### src/rtl/period_to_bpm.sv
// Tap period (timepulses) to BPM via an 8-step restoring divider, saturating at BPM_MAX.
// Define PER2BPM_BUSY_EN to add busy_o (high while a division is in flight).
module period_to_bpm #(
  parameter int TP_CYCLE  = 5120,
  parameter int MIN_US    = 60_000_000,
  parameter int BPM_MAX   = 250,
  parameter int PER_WIDTH = 24,
  parameter int BPM_WIDTH = 8
) (
  input  logic                 clk_i,
  input  logic                 rst_ni,
  input  logic [PER_WIDTH-1:0] btn_per_i,
  input  logic                 btn_per_valid,
  output logic [BPM_WIDTH-1:0] bpm_o,
  output logic                 bpm_valid
`ifdef PER2BPM_BUSY_EN
  ,
  output logic                 busy_o
`endif
);

  localparam int DIVIDEND = 1000 * (MIN_US / TP_CYCLE);
  localparam int PER_MIN  = DIVIDEND / BPM_MAX;
  localparam int QW       = 8;
  localparam int DW       = PER_WIDTH + QW;

  localparam logic [PER_WIDTH-1:0] PER_MIN_V  = PER_WIDTH'(PER_MIN);
  localparam logic [DW-1:0]        DIVIDEND_V = DW'(DIVIDEND);
  localparam logic [QW-1:0]        BPM_MAX_Q  = QW'(BPM_MAX);

  typedef enum logic [1:0] {IDLE, DIV, DONE} state_t;

  state_t              state;
  logic [DW-1:0]       rem;
  logic [DW-1:0]       dsh;
  logic [QW-1:0]       quo;
  logic [2:0]          cnt;
  logic [PER_WIDTH-1:0] per_clamped;
  logic                busy;

  assign per_clamped = (btn_per_i < PER_MIN_V) ? PER_MIN_V : btn_per_i;
  assign busy        = (state != IDLE);

  // dsh starts at divisor<<7 and walks right, so each DIV cycle decides one
  // quotient bit MSB first; the clamp guarantees the quotient fits in 8 bits.
  always_ff @(posedge clk_i) begin
    if (!rst_ni) begin
      state     <= IDLE;
      rem       <= '0;
      dsh       <= '0;
      quo       <= '0;
      cnt       <= '0;
      bpm_o     <= '0;
      bpm_valid <= 1'b0;
    end else begin
      bpm_valid <= 1'b0;
      case (state)
        IDLE: begin
          if (btn_per_valid) begin
            rem   <= DIVIDEND_V;
            dsh   <= DW'(per_clamped) << (QW - 1);
            quo   <= '0;
            cnt   <= 3'd7;
            state <= DIV;
          end
        end
        DIV: begin
          if (rem >= dsh) begin
            rem <= rem - dsh;
            quo <= {quo[QW-2:0], 1'b1};
          end else begin
            quo <= {quo[QW-2:0], 1'b0};
          end
          dsh <= dsh >> 1;
          if (cnt == 3'd0) state <= DONE;
          else             cnt   <= cnt - 3'd1;
        end
        DONE: begin
          bpm_o     <= (quo > BPM_MAX_Q) ? BPM_WIDTH'(BPM_MAX_Q) : BPM_WIDTH'(quo);
          bpm_valid <= 1'b1;
          state     <= IDLE;
        end
        default: state <= IDLE;
      endcase
    end
  end

`ifdef PER2BPM_BUSY_EN
  assign busy_o = busy;
`else
  logic unused_busy;
  assign unused_busy = busy;
`endif

endmodule

### config.mk
export PLATFORM = ihp-sg13g2
export DESIGN_NAME = period_to_bpm
export DESIGN_NICKNAME = d
export VERILOG_FILES = /design/src/rtl/period_to_bpm.sv
export SDC_FILE = /design/constraint.sdc
export NUM_CORES = 1
export LEC_CHECK = 0
export BUFFER_PORTS_ARGS = -buffer_cell sg13g2_buf_2
export CAP_MARGIN = 20
export CELL_PAD_IN_SITES_DETAIL_PLACEMENT = 1
export CELL_PAD_IN_SITES_GLOBAL_PLACEMENT = 1
export CORE_MARGIN = 25
export CORE_UTILIZATION = 48
export CTS_CLUSTER_DIAMETER = 80
export CTS_CLUSTER_SIZE = 7
export DETAILED_ROUTE_END_ITERATION = 16
export PLACE_DENSITY_LB_ADDON = 0.1
export SETUP_SLACK_MARGIN = 0.4
export SYNTH_ARGS = -nofsm -noshare
export SYNTH_HDL_FRONTEND = slang
export SYNTH_SLANG_ARGS = --single-unit
### constraint.sdc
create_clock -name clk_i -period 2.5 [get_ports clk_i]
set_clock_uncertainty 0.05 [all_clocks]
set_input_delay 0.25 -clock clk_i [delete_from_list [all_inputs] [get_ports clk_i]]
set_output_delay 0.25 -clock clk_i [all_outputs]
set_load 0.02 [all_outputs]
==> summary.txt, run 1 <==
Worst setup path
  • Crit path top cell by count: buf_1
  • Worst EP arrival: 2.65 ns
  • Slowest cell delay on critical path: 0.18 ns
  • WS Path Type: reg -> reg
  • R2R cell count: 28
  • Critical Path Source Type: flip-flop
  • CP Data Required Time: 2.64 ns
  • Setup crit end kind: flip-flop
  • Crit path launch: dsh[1]
  • Worst Path Max Fanout: 3
  • Reg-to-Reg Start: dsh[1]
  • Slowest CP cell: dfrbpq_2

Hold path
  • Hold Path Depth: 3
  • Hold wc startpoint: btn_per_i[1]
  • Hold Path Class: in -> reg

Route
  • Number of remaining DRC errors: 0
  • Post-DR vias/cell: 6.38
  • WL/cell: 28.7 um
  • Wire length on Metal2: 15.1 mm
  • WL Metal3: 11.3 mm
  • Initial DRC count: 566
  • Via count: 6478
  • Initial DRT Pass Iterations: 5
  • DRT antenna net count: 0
  • Metal4 Routed Length: 2.66 mm
  • DRT Wirelength: 29.1 mm

Outcome
  • Violations in the final reports: max-fanout violations, negative setup slack
  • Status: finished with violations

STA
  • Final worst setup slack: -0.0126 ns
  • Slew @ Worst Pin: 0.467 ns
  • Max-fanout violation count: 1
  • Fin. max-slew vios: 0
  • Setup-failing EPs final: 1
  • Final hold slack: 0.0729 ns
  • Hold Fails Final Rpt: 0
  • Slew margin rel.: 81.4%
  • Final Cycle Share: 101%
  • Final Critical Period: 2.51 ns
  • Max Clock Freq: 398 MHz
  • RSZ-0062 raised after global routing: true

Placed design
  • Detailed Place HPWL: 18.5 mm
  • Port Buffers: 35
  • Post-place setup slack: -0.0508 ns
  • Final Wtd Congestion: 0.503

Clock tree
  • Worst-Skew Late Latency: 0.30 ns
  • Clock slew seen by the registers of the worst setup and hold paths: 0.03 ns
  • Maximum root-to-sink buffer count: 2
  • CTS tree: built
  • CTS sink cnt: 85
  • Root buf cell: buf_8
  • H-Tree Depth: 4
  • Cts bufs inserted: 17

Synth
  • Synth cell types: 33
  • Commonest cells in the netlist: dfrbpq_1 (85), nand2_1 (74), o21ai_1 (71)
  • Ys flop type: dfrbpq_1
  • Register area share after synthesis: 40.2%
  • Leading area contributor after synthesis: dfrbpq_1
  • Synthesis warning total: 1
  • Top cells by area, synth: dfrbpq_1 (40%), o21ai_1 (6.2%), a21oi_1 (5.7%)
  • Yosys top cell area share: 40.2%
  • Post-synthesis average cell area: 13.8 um2
  • Yosys reg bits: 85
  • Count leader, synth: dfrbpq_1
  • Netlist Area Pre-Place: 0.0104 mm2
  • Cells after Synth: 749

Global routing
  • Largest net degree at the start of global routing: 17
  • Vias in the first global route: 6336
  • Global route total overflow: 0
  • Initial antenna violation count: 0
  • Global Route Usage Sum: 9.70%
  • First-pass GRT wire length: 43.5 mm

Floorplan
  • Die area: 0.0388 mm2
  • Die Ht: 197 um
  • Ports: 36
  • Cell Rows: 38
  • Die Wd: 197 um
  • Total core area: 0.0210 mm2
  • N_taps: 0
  • Starting Density: 49.3%

Layout
  • Share of cells above drive strength 1: 15.9%
  • Syn-to-layout area delta: 28.1%
  • FILL cells: 1515
  • Post-layout util: 63.2%
  • ANT cells: 0
  • Nets: 1034

Flow run
  • Max_cap viols: 0

Pwr
  • Worst-case vdd ir drop: 5.08 mV
  • Total power: 4.92 mW
  • Leak Pwr: 434 nW
  • Pwr Density: 370 mW/mm2
==> area by class of cell <==
type | count | area, um2 | area share [%]
tie | 85 | 617 | 4.64
multi-input combinational | 542 | 5480 | 41.2
sequential | 85 | 4200 | 31.6
inverter | 60 | 327 | 2.46
clock buffer | 17 | 749 | 5.64
timing repair buffer | 216 | 1860 | 14.0
clock inverter | 11 | 59.9 | 0.451
==> final timing paths <==
kind / to / slack (ns)
worst max-delay path: rem[2] / -0.01
worst min-delay path: dsh[8] / 0.07
worst min register to register: bpm_o[2] / 0.25
worst max register to register: rem[2] / -0.01
==> stage by stage <==
step                      TNS (ns)  std cells  instance area (um2)
final                      -0.0126       1016                13300
after global routing        -0.468       1016                13300
after CTS                        0        998                13000
after detailed placement    -0.178        867                11200
after global placement           0        867                11200
after floorplan                  0        833                11000
==> power breakdown <==
group	total [mW]	internal, mW	switching (mW)
clock network	1.45	0.971	0.477
registers	2.08	1.99	0.0899
logic	1.38	0.584	0.800
==> worst max-delay path: cells and delay by family, from the launching register on <==
family	cells	cell delay, ns
XOR/XNOR	1	0.15
AND/OR/NAND/NOR	2	0.26
flip-flops	1	0.18
AO/OA/AOI/OAI	2	0.14
buffers and inverters	23	1.60
==> registers in the layout, summed over array words and instances, names as in the netlist <==
name	count
bpm_o	8
cnt	3
rem	32
quo	8
bpm_valid	1
dsh	31
state	2
==> per-layer routing <==
layer   track usage [%]  part of all wire (%)
Metal2             26.0                    52
Metal3             13.4                    39
Metal4             1.00                   9.1
Metal5                0                  0.11
==> timing repair <==
item                                    4_1_cts  5_1_grt
pin swaps                                    42       34
hold buffers                                  0        0
cloned                                        0        0
setup buffers                               103       18
endpoints found under the hold margin         0        0
endpoints found under the setup margin       33       33
gates resized for setup                      60       42
==> cells in the final DEF, fill, tap and decap left out, types with 18 or more instances in the layout <==
| cell | instances |
|---|---|
| dfrbpq_1 | 67 |
| inv_1 | 71 |
| dfrbpq_2 | 18 |
| a21oi_1 | 52 |
| o21ai_1 | 71 |
| a221oi_1 | 33 |
| nor2b_1 | 21 |
| nand2b_1 | 31 |
| tiehi | 85 |
| buf_2 | 75 |
| buf_1 | 130 |
| a22oi_1 | 22 |
| nand2_1 | 70 |
| xnor2_1 | 19 |
| nor2_1 | 61 |
==> cells by family after synthesis <==
logic type,share of synthesized area (%)
xor gates and xnor gates,4.62
buffers and inverters,8.66
DFF,40.2
AOI/OAI and AO/OA,20.7
muxes,0.350
other,0.0700
and+or+nand+nor,25.5
No activity file was read; power rests on OpenSTA's default activity.
==> run 2, diff against run 1 <==
--- a/config.mk
+++ b/config.mk
@@ -15,7 +15,7 @@
 export CTS_CLUSTER_SIZE = 7
 export DETAILED_ROUTE_END_ITERATION = 16
 export PLACE_DENSITY_LB_ADDON = 0.1
-export SETUP_SLACK_MARGIN = 0.4
+export SETUP_SLACK_MARGIN = 0.3
 export SYNTH_ARGS = -nofsm -noshare
 export SYNTH_HDL_FRONTEND = slang
 export SYNTH_SLANG_ARGS = --single-unit
==> summary.txt, run 2 (synthesis gave the netlist of run 1 again) <==
Outcome
  • Status: finished with violations
  • Violations in the final reports: max-fanout violations, negative setup slack

Global routing
  • Vias in the first global route: 6084
  • Global Route Usage Sum: 9.07%
  • First-pass GRT wire length: 40.9 mm
  • Initial antenna violation count: 0
  • Largest net degree at the start of global routing: 17
  • Global route total overflow: 0

Layout
  • Nets: 998
  • Max FFs per register: 32
  • Reg area: 0.00417 mm2
  • Most frequent cells in the layout: buf_1 (97), tiehi (85), dfrbpq_1 (80)
  • Commonest non-fill, non-tap cell in the layout: buf_1
  • FILL cells: 1487
  • ANT cells: 0
  • Share of cells above drive strength 1: 13.5%
  • Largest Register: rem
  • Multi-input gate area: 0.00540 mm2
  • Regs by FF count: rem x32, dsh x31
  • Syn-to-layout area delta: 25.7%
  • Post-layout util: 62.0%
  • Post-route cell area: 0.0130 mm2

Floorplan
  • Die Wd: 197 um
  • Cell Rows: 38
  • Ports: 36
  • Die Ht: 197 um
  • Die area: 0.0388 mm2
  • Total core area: 0.0210 mm2
  • N_taps: 0
  • Starting Density: 49.3%

Clock tree
  • Clock slew seen by the registers of the worst setup and hold paths: 0.03 ns
  • CTS tree: built
  • Cts bufs inserted: 17
  • Worst-Skew Late Latency: 0.30 ns
  • CTS sink cnt: 85
  • Root buf cell: buf_8
  • H-Tree Depth: 4
  • Maximum root-to-sink buffer count: 2

Worst setup path
  • Worst EP arrival: 2.81 ns
  • CP Data Required Time: 2.57 ns
  • Setup crit end kind: flip-flop
  • Worst Path Max Fanout: 6
  • WS Path Type: reg -> reg
  • Critical Path Source Type: flip-flop

STA
  • Final Cycle Share: 110%
  • Max-fanout violation count: 1
  • Final worst setup slack: -0.247 ns
  • Slew @ Worst Pin: 0.423 ns
  • Max Clock Freq: 364 MHz
  • RSZ-0062 raised after global routing: true
  • Hold Fails Final Rpt: 0
  • Slew margin rel.: 83.1%
  • Final Critical Period: 2.75 ns
  • Setup-failing EPs final: 29
  • Fin. max-slew vios: 0
  • Final hold slack: 0.0890 ns

Route
  • Initial DRC count: 496
  • DRT antenna net count: 0
  • WL/cell: 29.5 um
  • DRT Wirelength: 28.9 mm
  • Post-DR vias/cell: 6.43
  • Number of remaining DRC errors: 0
  • Initial DRT Pass Iterations: 4
  • Via count: 6298

Placed design
  • Final Wtd Congestion: 0.496
  • Detailed Place HPWL: 18.6 mm
  • DP Area: 0.0112 mm2
  • Port Buffers: 35

Pwr
  • Total power: 4.96 mW
  • Pwr Density: 381 mW/mm2
  • Leak Pwr: 462 nW
  • Worst-case vdd ir drop: 10.2 mV

Flow run
  • Max_cap viols: 0

Hold path
  • Hold Path Class: in -> reg
run 2: changes by cell type in the layout (fill, tap and decap cells not counted), moves of 2 or more:
cell | previous run | this run
a21oi_2 | 13 | 8
nand2_2 | 4 | 1
nor3_1 | 10 | 13
a21oi_1 | 52 | 57
buf_1 | 130 | 97
buf_8 | 9 | 17
nor2_1 | 61 | 63
nor3_2 | 4 | 1
dfrbpq_1 | 67 | 80
buf_2 | 75 | 65
nor2_2 | 7 | 5
nand2_1 | 70 | 73
dfrbpq_2 | 18 | 5
run 2: critical path: stages, from the launching register on:
cell and delay (ns):
dfrbpq_2 0.19, nand2b_2 0.12, buf_1 0.09, a221oi_1 0.16, buf_2 0.13, o21ai_1 0.10
a21o_1 0.12, nand4_1 0.08, buf_1 0.10, buf_1 0.07, buf_4 0.11, nand2_2 0.05
a221oi_1 0.22, o21ai_1 0.11, buf_2 0.12, buf_8 0.09, o21ai_1 0.13, buf_2 0.15
buf_1 0.09, a21oi_2 0.06, nor3_1 0.21
run 2: stage by stage:
stage               TNS (ns)  setup WS [ns]  cells
floorplan                  0          0.352    833
global placement           0          0.136    868
detailed placement   -0.0530        -0.0377    868
CTS                        0          0.282    962
global route           -7.22         -0.384    980
finish                 -2.46         -0.247    980
run 2: timing repair:
item                                    4_1_cts  5_1_grt
endpoints found under the setup margin       32       33
resized for setup                            34       52
setup buffers                                66       18
hold buffers                                  0        0
pin swaps                                    24       32
run 2: final timing paths:
| kind | start | end | slack [ns] | cells past startpoint |
|---|---|---|---|---|
| max | dsh[1] | rem[6] | -0.25 | 20 |
| min | btn_per_i[23] | dsh[30] | 0.09 | 3 |
| min reg2reg | bpm_o[6] | bpm_o[6] | 0.25 | 2 |
| max reg2reg | dsh[1] | rem[6] | -0.25 | 20 |
run 2: layout make-up:
cell class | count | area share [%]
repair buffers | 180 | 13.1
tie cells | 85 | 4.74
inverters | 60 | 2.51
multi-input cells | 542 | 41.5
clock buffers | 17 | 5.75
flip-flops and latches | 85 | 32.0
clock inverters | 11 | 0.460
run 2: layer usage:
metal / GRT usage, % / wire length, um / vias to the layer above
Metal5: 0 / 12 / -
Metal4: 0.364 / 2190 / 2
Metal3: 13.5 / 11300 / 284
Metal2: 23.5 / 15400 / 3009
Metal1: - / - / 3003
run 2: where the power goes:
part | total [mW] | internal (mW) | switching [mW]
registers | 2.08 | 1.99 | 0.0909
logic | 1.43 | 0.628 | 0.805
clock network | 1.45 | 0.972 | 0.482
total | 4.96 | 3.59 | 1.38
==> run 3, diff against run 2 <==
--- a/config.mk
+++ b/config.mk
@@ -10,7 +10,7 @@
 export CELL_PAD_IN_SITES_DETAIL_PLACEMENT = 1
 export CELL_PAD_IN_SITES_GLOBAL_PLACEMENT = 1
 export CORE_MARGIN = 25
-export CORE_UTILIZATION = 48
+export CORE_UTILIZATION = 35
 export CTS_CLUSTER_DIAMETER = 80
 export CTS_CLUSTER_SIZE = 7
 export DETAILED_ROUTE_END_ITERATION = 16
==> summary.txt, run 3 (synthesis gave the netlist of run 1 again) <==
Route
  • Initial DRC count: 329
  • WL/cell: 25.8 um
  • DRT antenna net count: 0
  • Number of remaining DRC errors: 0
  • DRT Wirelength: 25.3 mm
  • Initial DRT Pass Iterations: 4
  • Via count: 5834
  • Post-DR vias/cell: 5.93

Worst setup path
  • Worst Path Max Fanout: 4
  • Crit path launch: dsh[1]
  • Crit path buf inv count: 24
  • R2R cell count: 29
  • Setup crit end kind: flip-flop
  • Crit path top cell by count: buf_1
  • Reg-to-Reg Start: dsh[1]
  • CP Data Required Time: 2.64 ns
  • WS Path Type: reg -> reg
  • Crit path capture: rem[2]
  • Worst reg-to-reg setup slack: -0.06 ns
  • Crit path max-delay family: buffers and inverters
  • Worst EP arrival: 2.70 ns
  • Slowest cell delay on critical path: 0.19 ns
  • Reg2Reg Capture Point: rem[2]
  • Crit path depth: 29
  • Slowest CP cell: dfrbpq_2
  • Critical Path Source Type: flip-flop

Layout
  • Max FFs per register: 32
  • Commonest non-fill, non-tap cell in the layout: buf_1
  • ANT cells: 0
  • Most frequent cells in the layout: buf_1 (107), tiehi (85), dfrbpq_1 (77)
  • Regs by FF count: rem x32, dsh x31
  • Largest Register: rem
  • Share of cells above drive strength 1: 13.3%
  • Post-layout util: 44.7%
  • Syn-to-layout area delta: 25.6%
  • Nets: 1001

Outcome
  • Violations in the final reports: max-fanout violations, negative setup slack
  • Status: finished with violations

STA
  • Fin. max-slew vios: 0
  • Final Critical Period: 2.56 ns
  • Hold Fails Final Rpt: 0
  • RSZ-0062 raised after global routing: true
  • Final Cycle Share: 103%
  • Setup-failing EPs final: 1
  • Max-fanout violation count: 1
  • Slew @ Worst Pin: 0.484 ns
  • Max Clock Freq: 390 MHz
  • Slew margin rel.: 80.7%
  • Final worst setup slack: -0.0629 ns

Hold path
  • Hold Path Class: in -> reg

Floorplan
  • Cell Rows: 45
  • Starting Density: 35.6%
  • Die area: 0.0493 mm2
  • Die Wd: 222 um
  • Die Ht: 222 um
  • Ports: 36
  • Total core area: 0.0291 mm2
  • N_taps: 0

Global routing
  • Largest net degree at the start of global routing: 17
  • Initial antenna violation count: 0
  • Global Route Usage Sum: 7.08%
  • Vias in the first global route: 6077
  • First-pass GRT wire length: 40.0 mm
  • Global route total overflow: 0

Clock tree
  • CTS sink cnt: 85
  • CTS tree: built
  • H-Tree Depth: 4
  • Clock slew seen by the registers of the worst setup and hold paths: 0.03 ns
  • Cts hold-fix bufs: 0
  • Worst-Skew Late Latency: 0.31 ns
  • Cts bufs inserted: 17
  • Maximum root-to-sink buffer count: 2
  • Root buf cell: buf_8

Placed design
  • Detailed Place HPWL: 18.9 mm
  • Post-place setup slack: -0.0232 ns
  • Final Wtd Congestion: 0.507
  • Port Buffers: 35

Pwr
  • Worst-case vdd ir drop: 6.94 mV
  • Pwr Density: 371 mW/mm2
  • Total power: 4.83 mW
  • Leak Pwr: 974 nW

Flow run
  • Max_cap viols: 0
## run 3: power breakdown
| part | total, mW | switching (mW) | internal (mW) |
|---|---|---|---|
| clock | 1.44 | 0.472 | 0.972 |
| combinational | 1.31 | 0.720 | 0.590 |
| sequential | 2.07 | 0.0847 | 1.99 |
| total | 4.83 | 1.28 | 3.55 |
## run 3: layout make-up
class	instances	area, um2
Clock buffer	17	749
Clock inverter	11	59.9
Fill cell	2141	16100
Inverter	60	327
Multi-Input combinational cell	542	5410
Sequential cell	85	4180
Tie cell	85	617
Timing Repair Buffer	183	1680
## run 3: worst register-to-register path, delay by kind of cell, from the launching register on
| kind | cells | stage delay, ns |
|---|---|---|
| and+or+nand+nor | 2 | 0.24 |
| xor gates and xnor gates | 1 | 0.15 |
| buffers and inverters | 24 | 1.70 |
| DFF | 1 | 0.19 |
| AOI/OAI and AO/OA | 2 | 0.12 |
## run 3: per-stage QoR
step / hold slack [ns] / cells / instance area (um2) / TNS [ns]
after floorplan: 0.230 / 833 / 11000 / 0
after global placement: 0.238 / 871 / 11200 / 0
after detailed placement: 0.244 / 871 / 11200 / -0.0973
after CTS: 0.0575 / 970 / 12700 / 0
after global routing: 0.0474 / 983 / 13000 / -0.483
final: 0.0698 / 983 / 13000 / -0.0629
## run 3: worst min-delay path by stage
stage                   from  endpoint  slack [ns]  cells past startpoint
2_1_floorplan        rem[31]   rem[31]        0.23                      2
3_3_place_gp        bpm_o[0]  bpm_o[0]        0.24                      2
3_5_place_dp        bpm_o[0]  bpm_o[0]        0.24                      2
4_1_cts         btn_per_i[1]    dsh[8]        0.06                      3
5_1_grt        btn_per_i[23]   dsh[30]        0.05                      3
6_report        btn_per_i[1]    dsh[8]        0.07                      3
## run 3: layer usage
layer	up-vias	share of wire [%]	routed length [um]	global-route usage [%]
Metal3	107	44	11100	11.1
Metal2	2717	54	13600	17.9
Metal4	0	2.3	582	0
Metal1	3010	-	-	-
Metal5	-	0	0	0
## run 3: timing repair
| item | in CTS | in global routing |
|---|---|---|
| endpoints found under the hold margin | 0 | 0 |
| pin swaps | 31 | 29 |
| setup buffers | 71 | 13 |
| setup endpoints to repair | 32 | 32 |
| resized for setup | 37 | 40 |
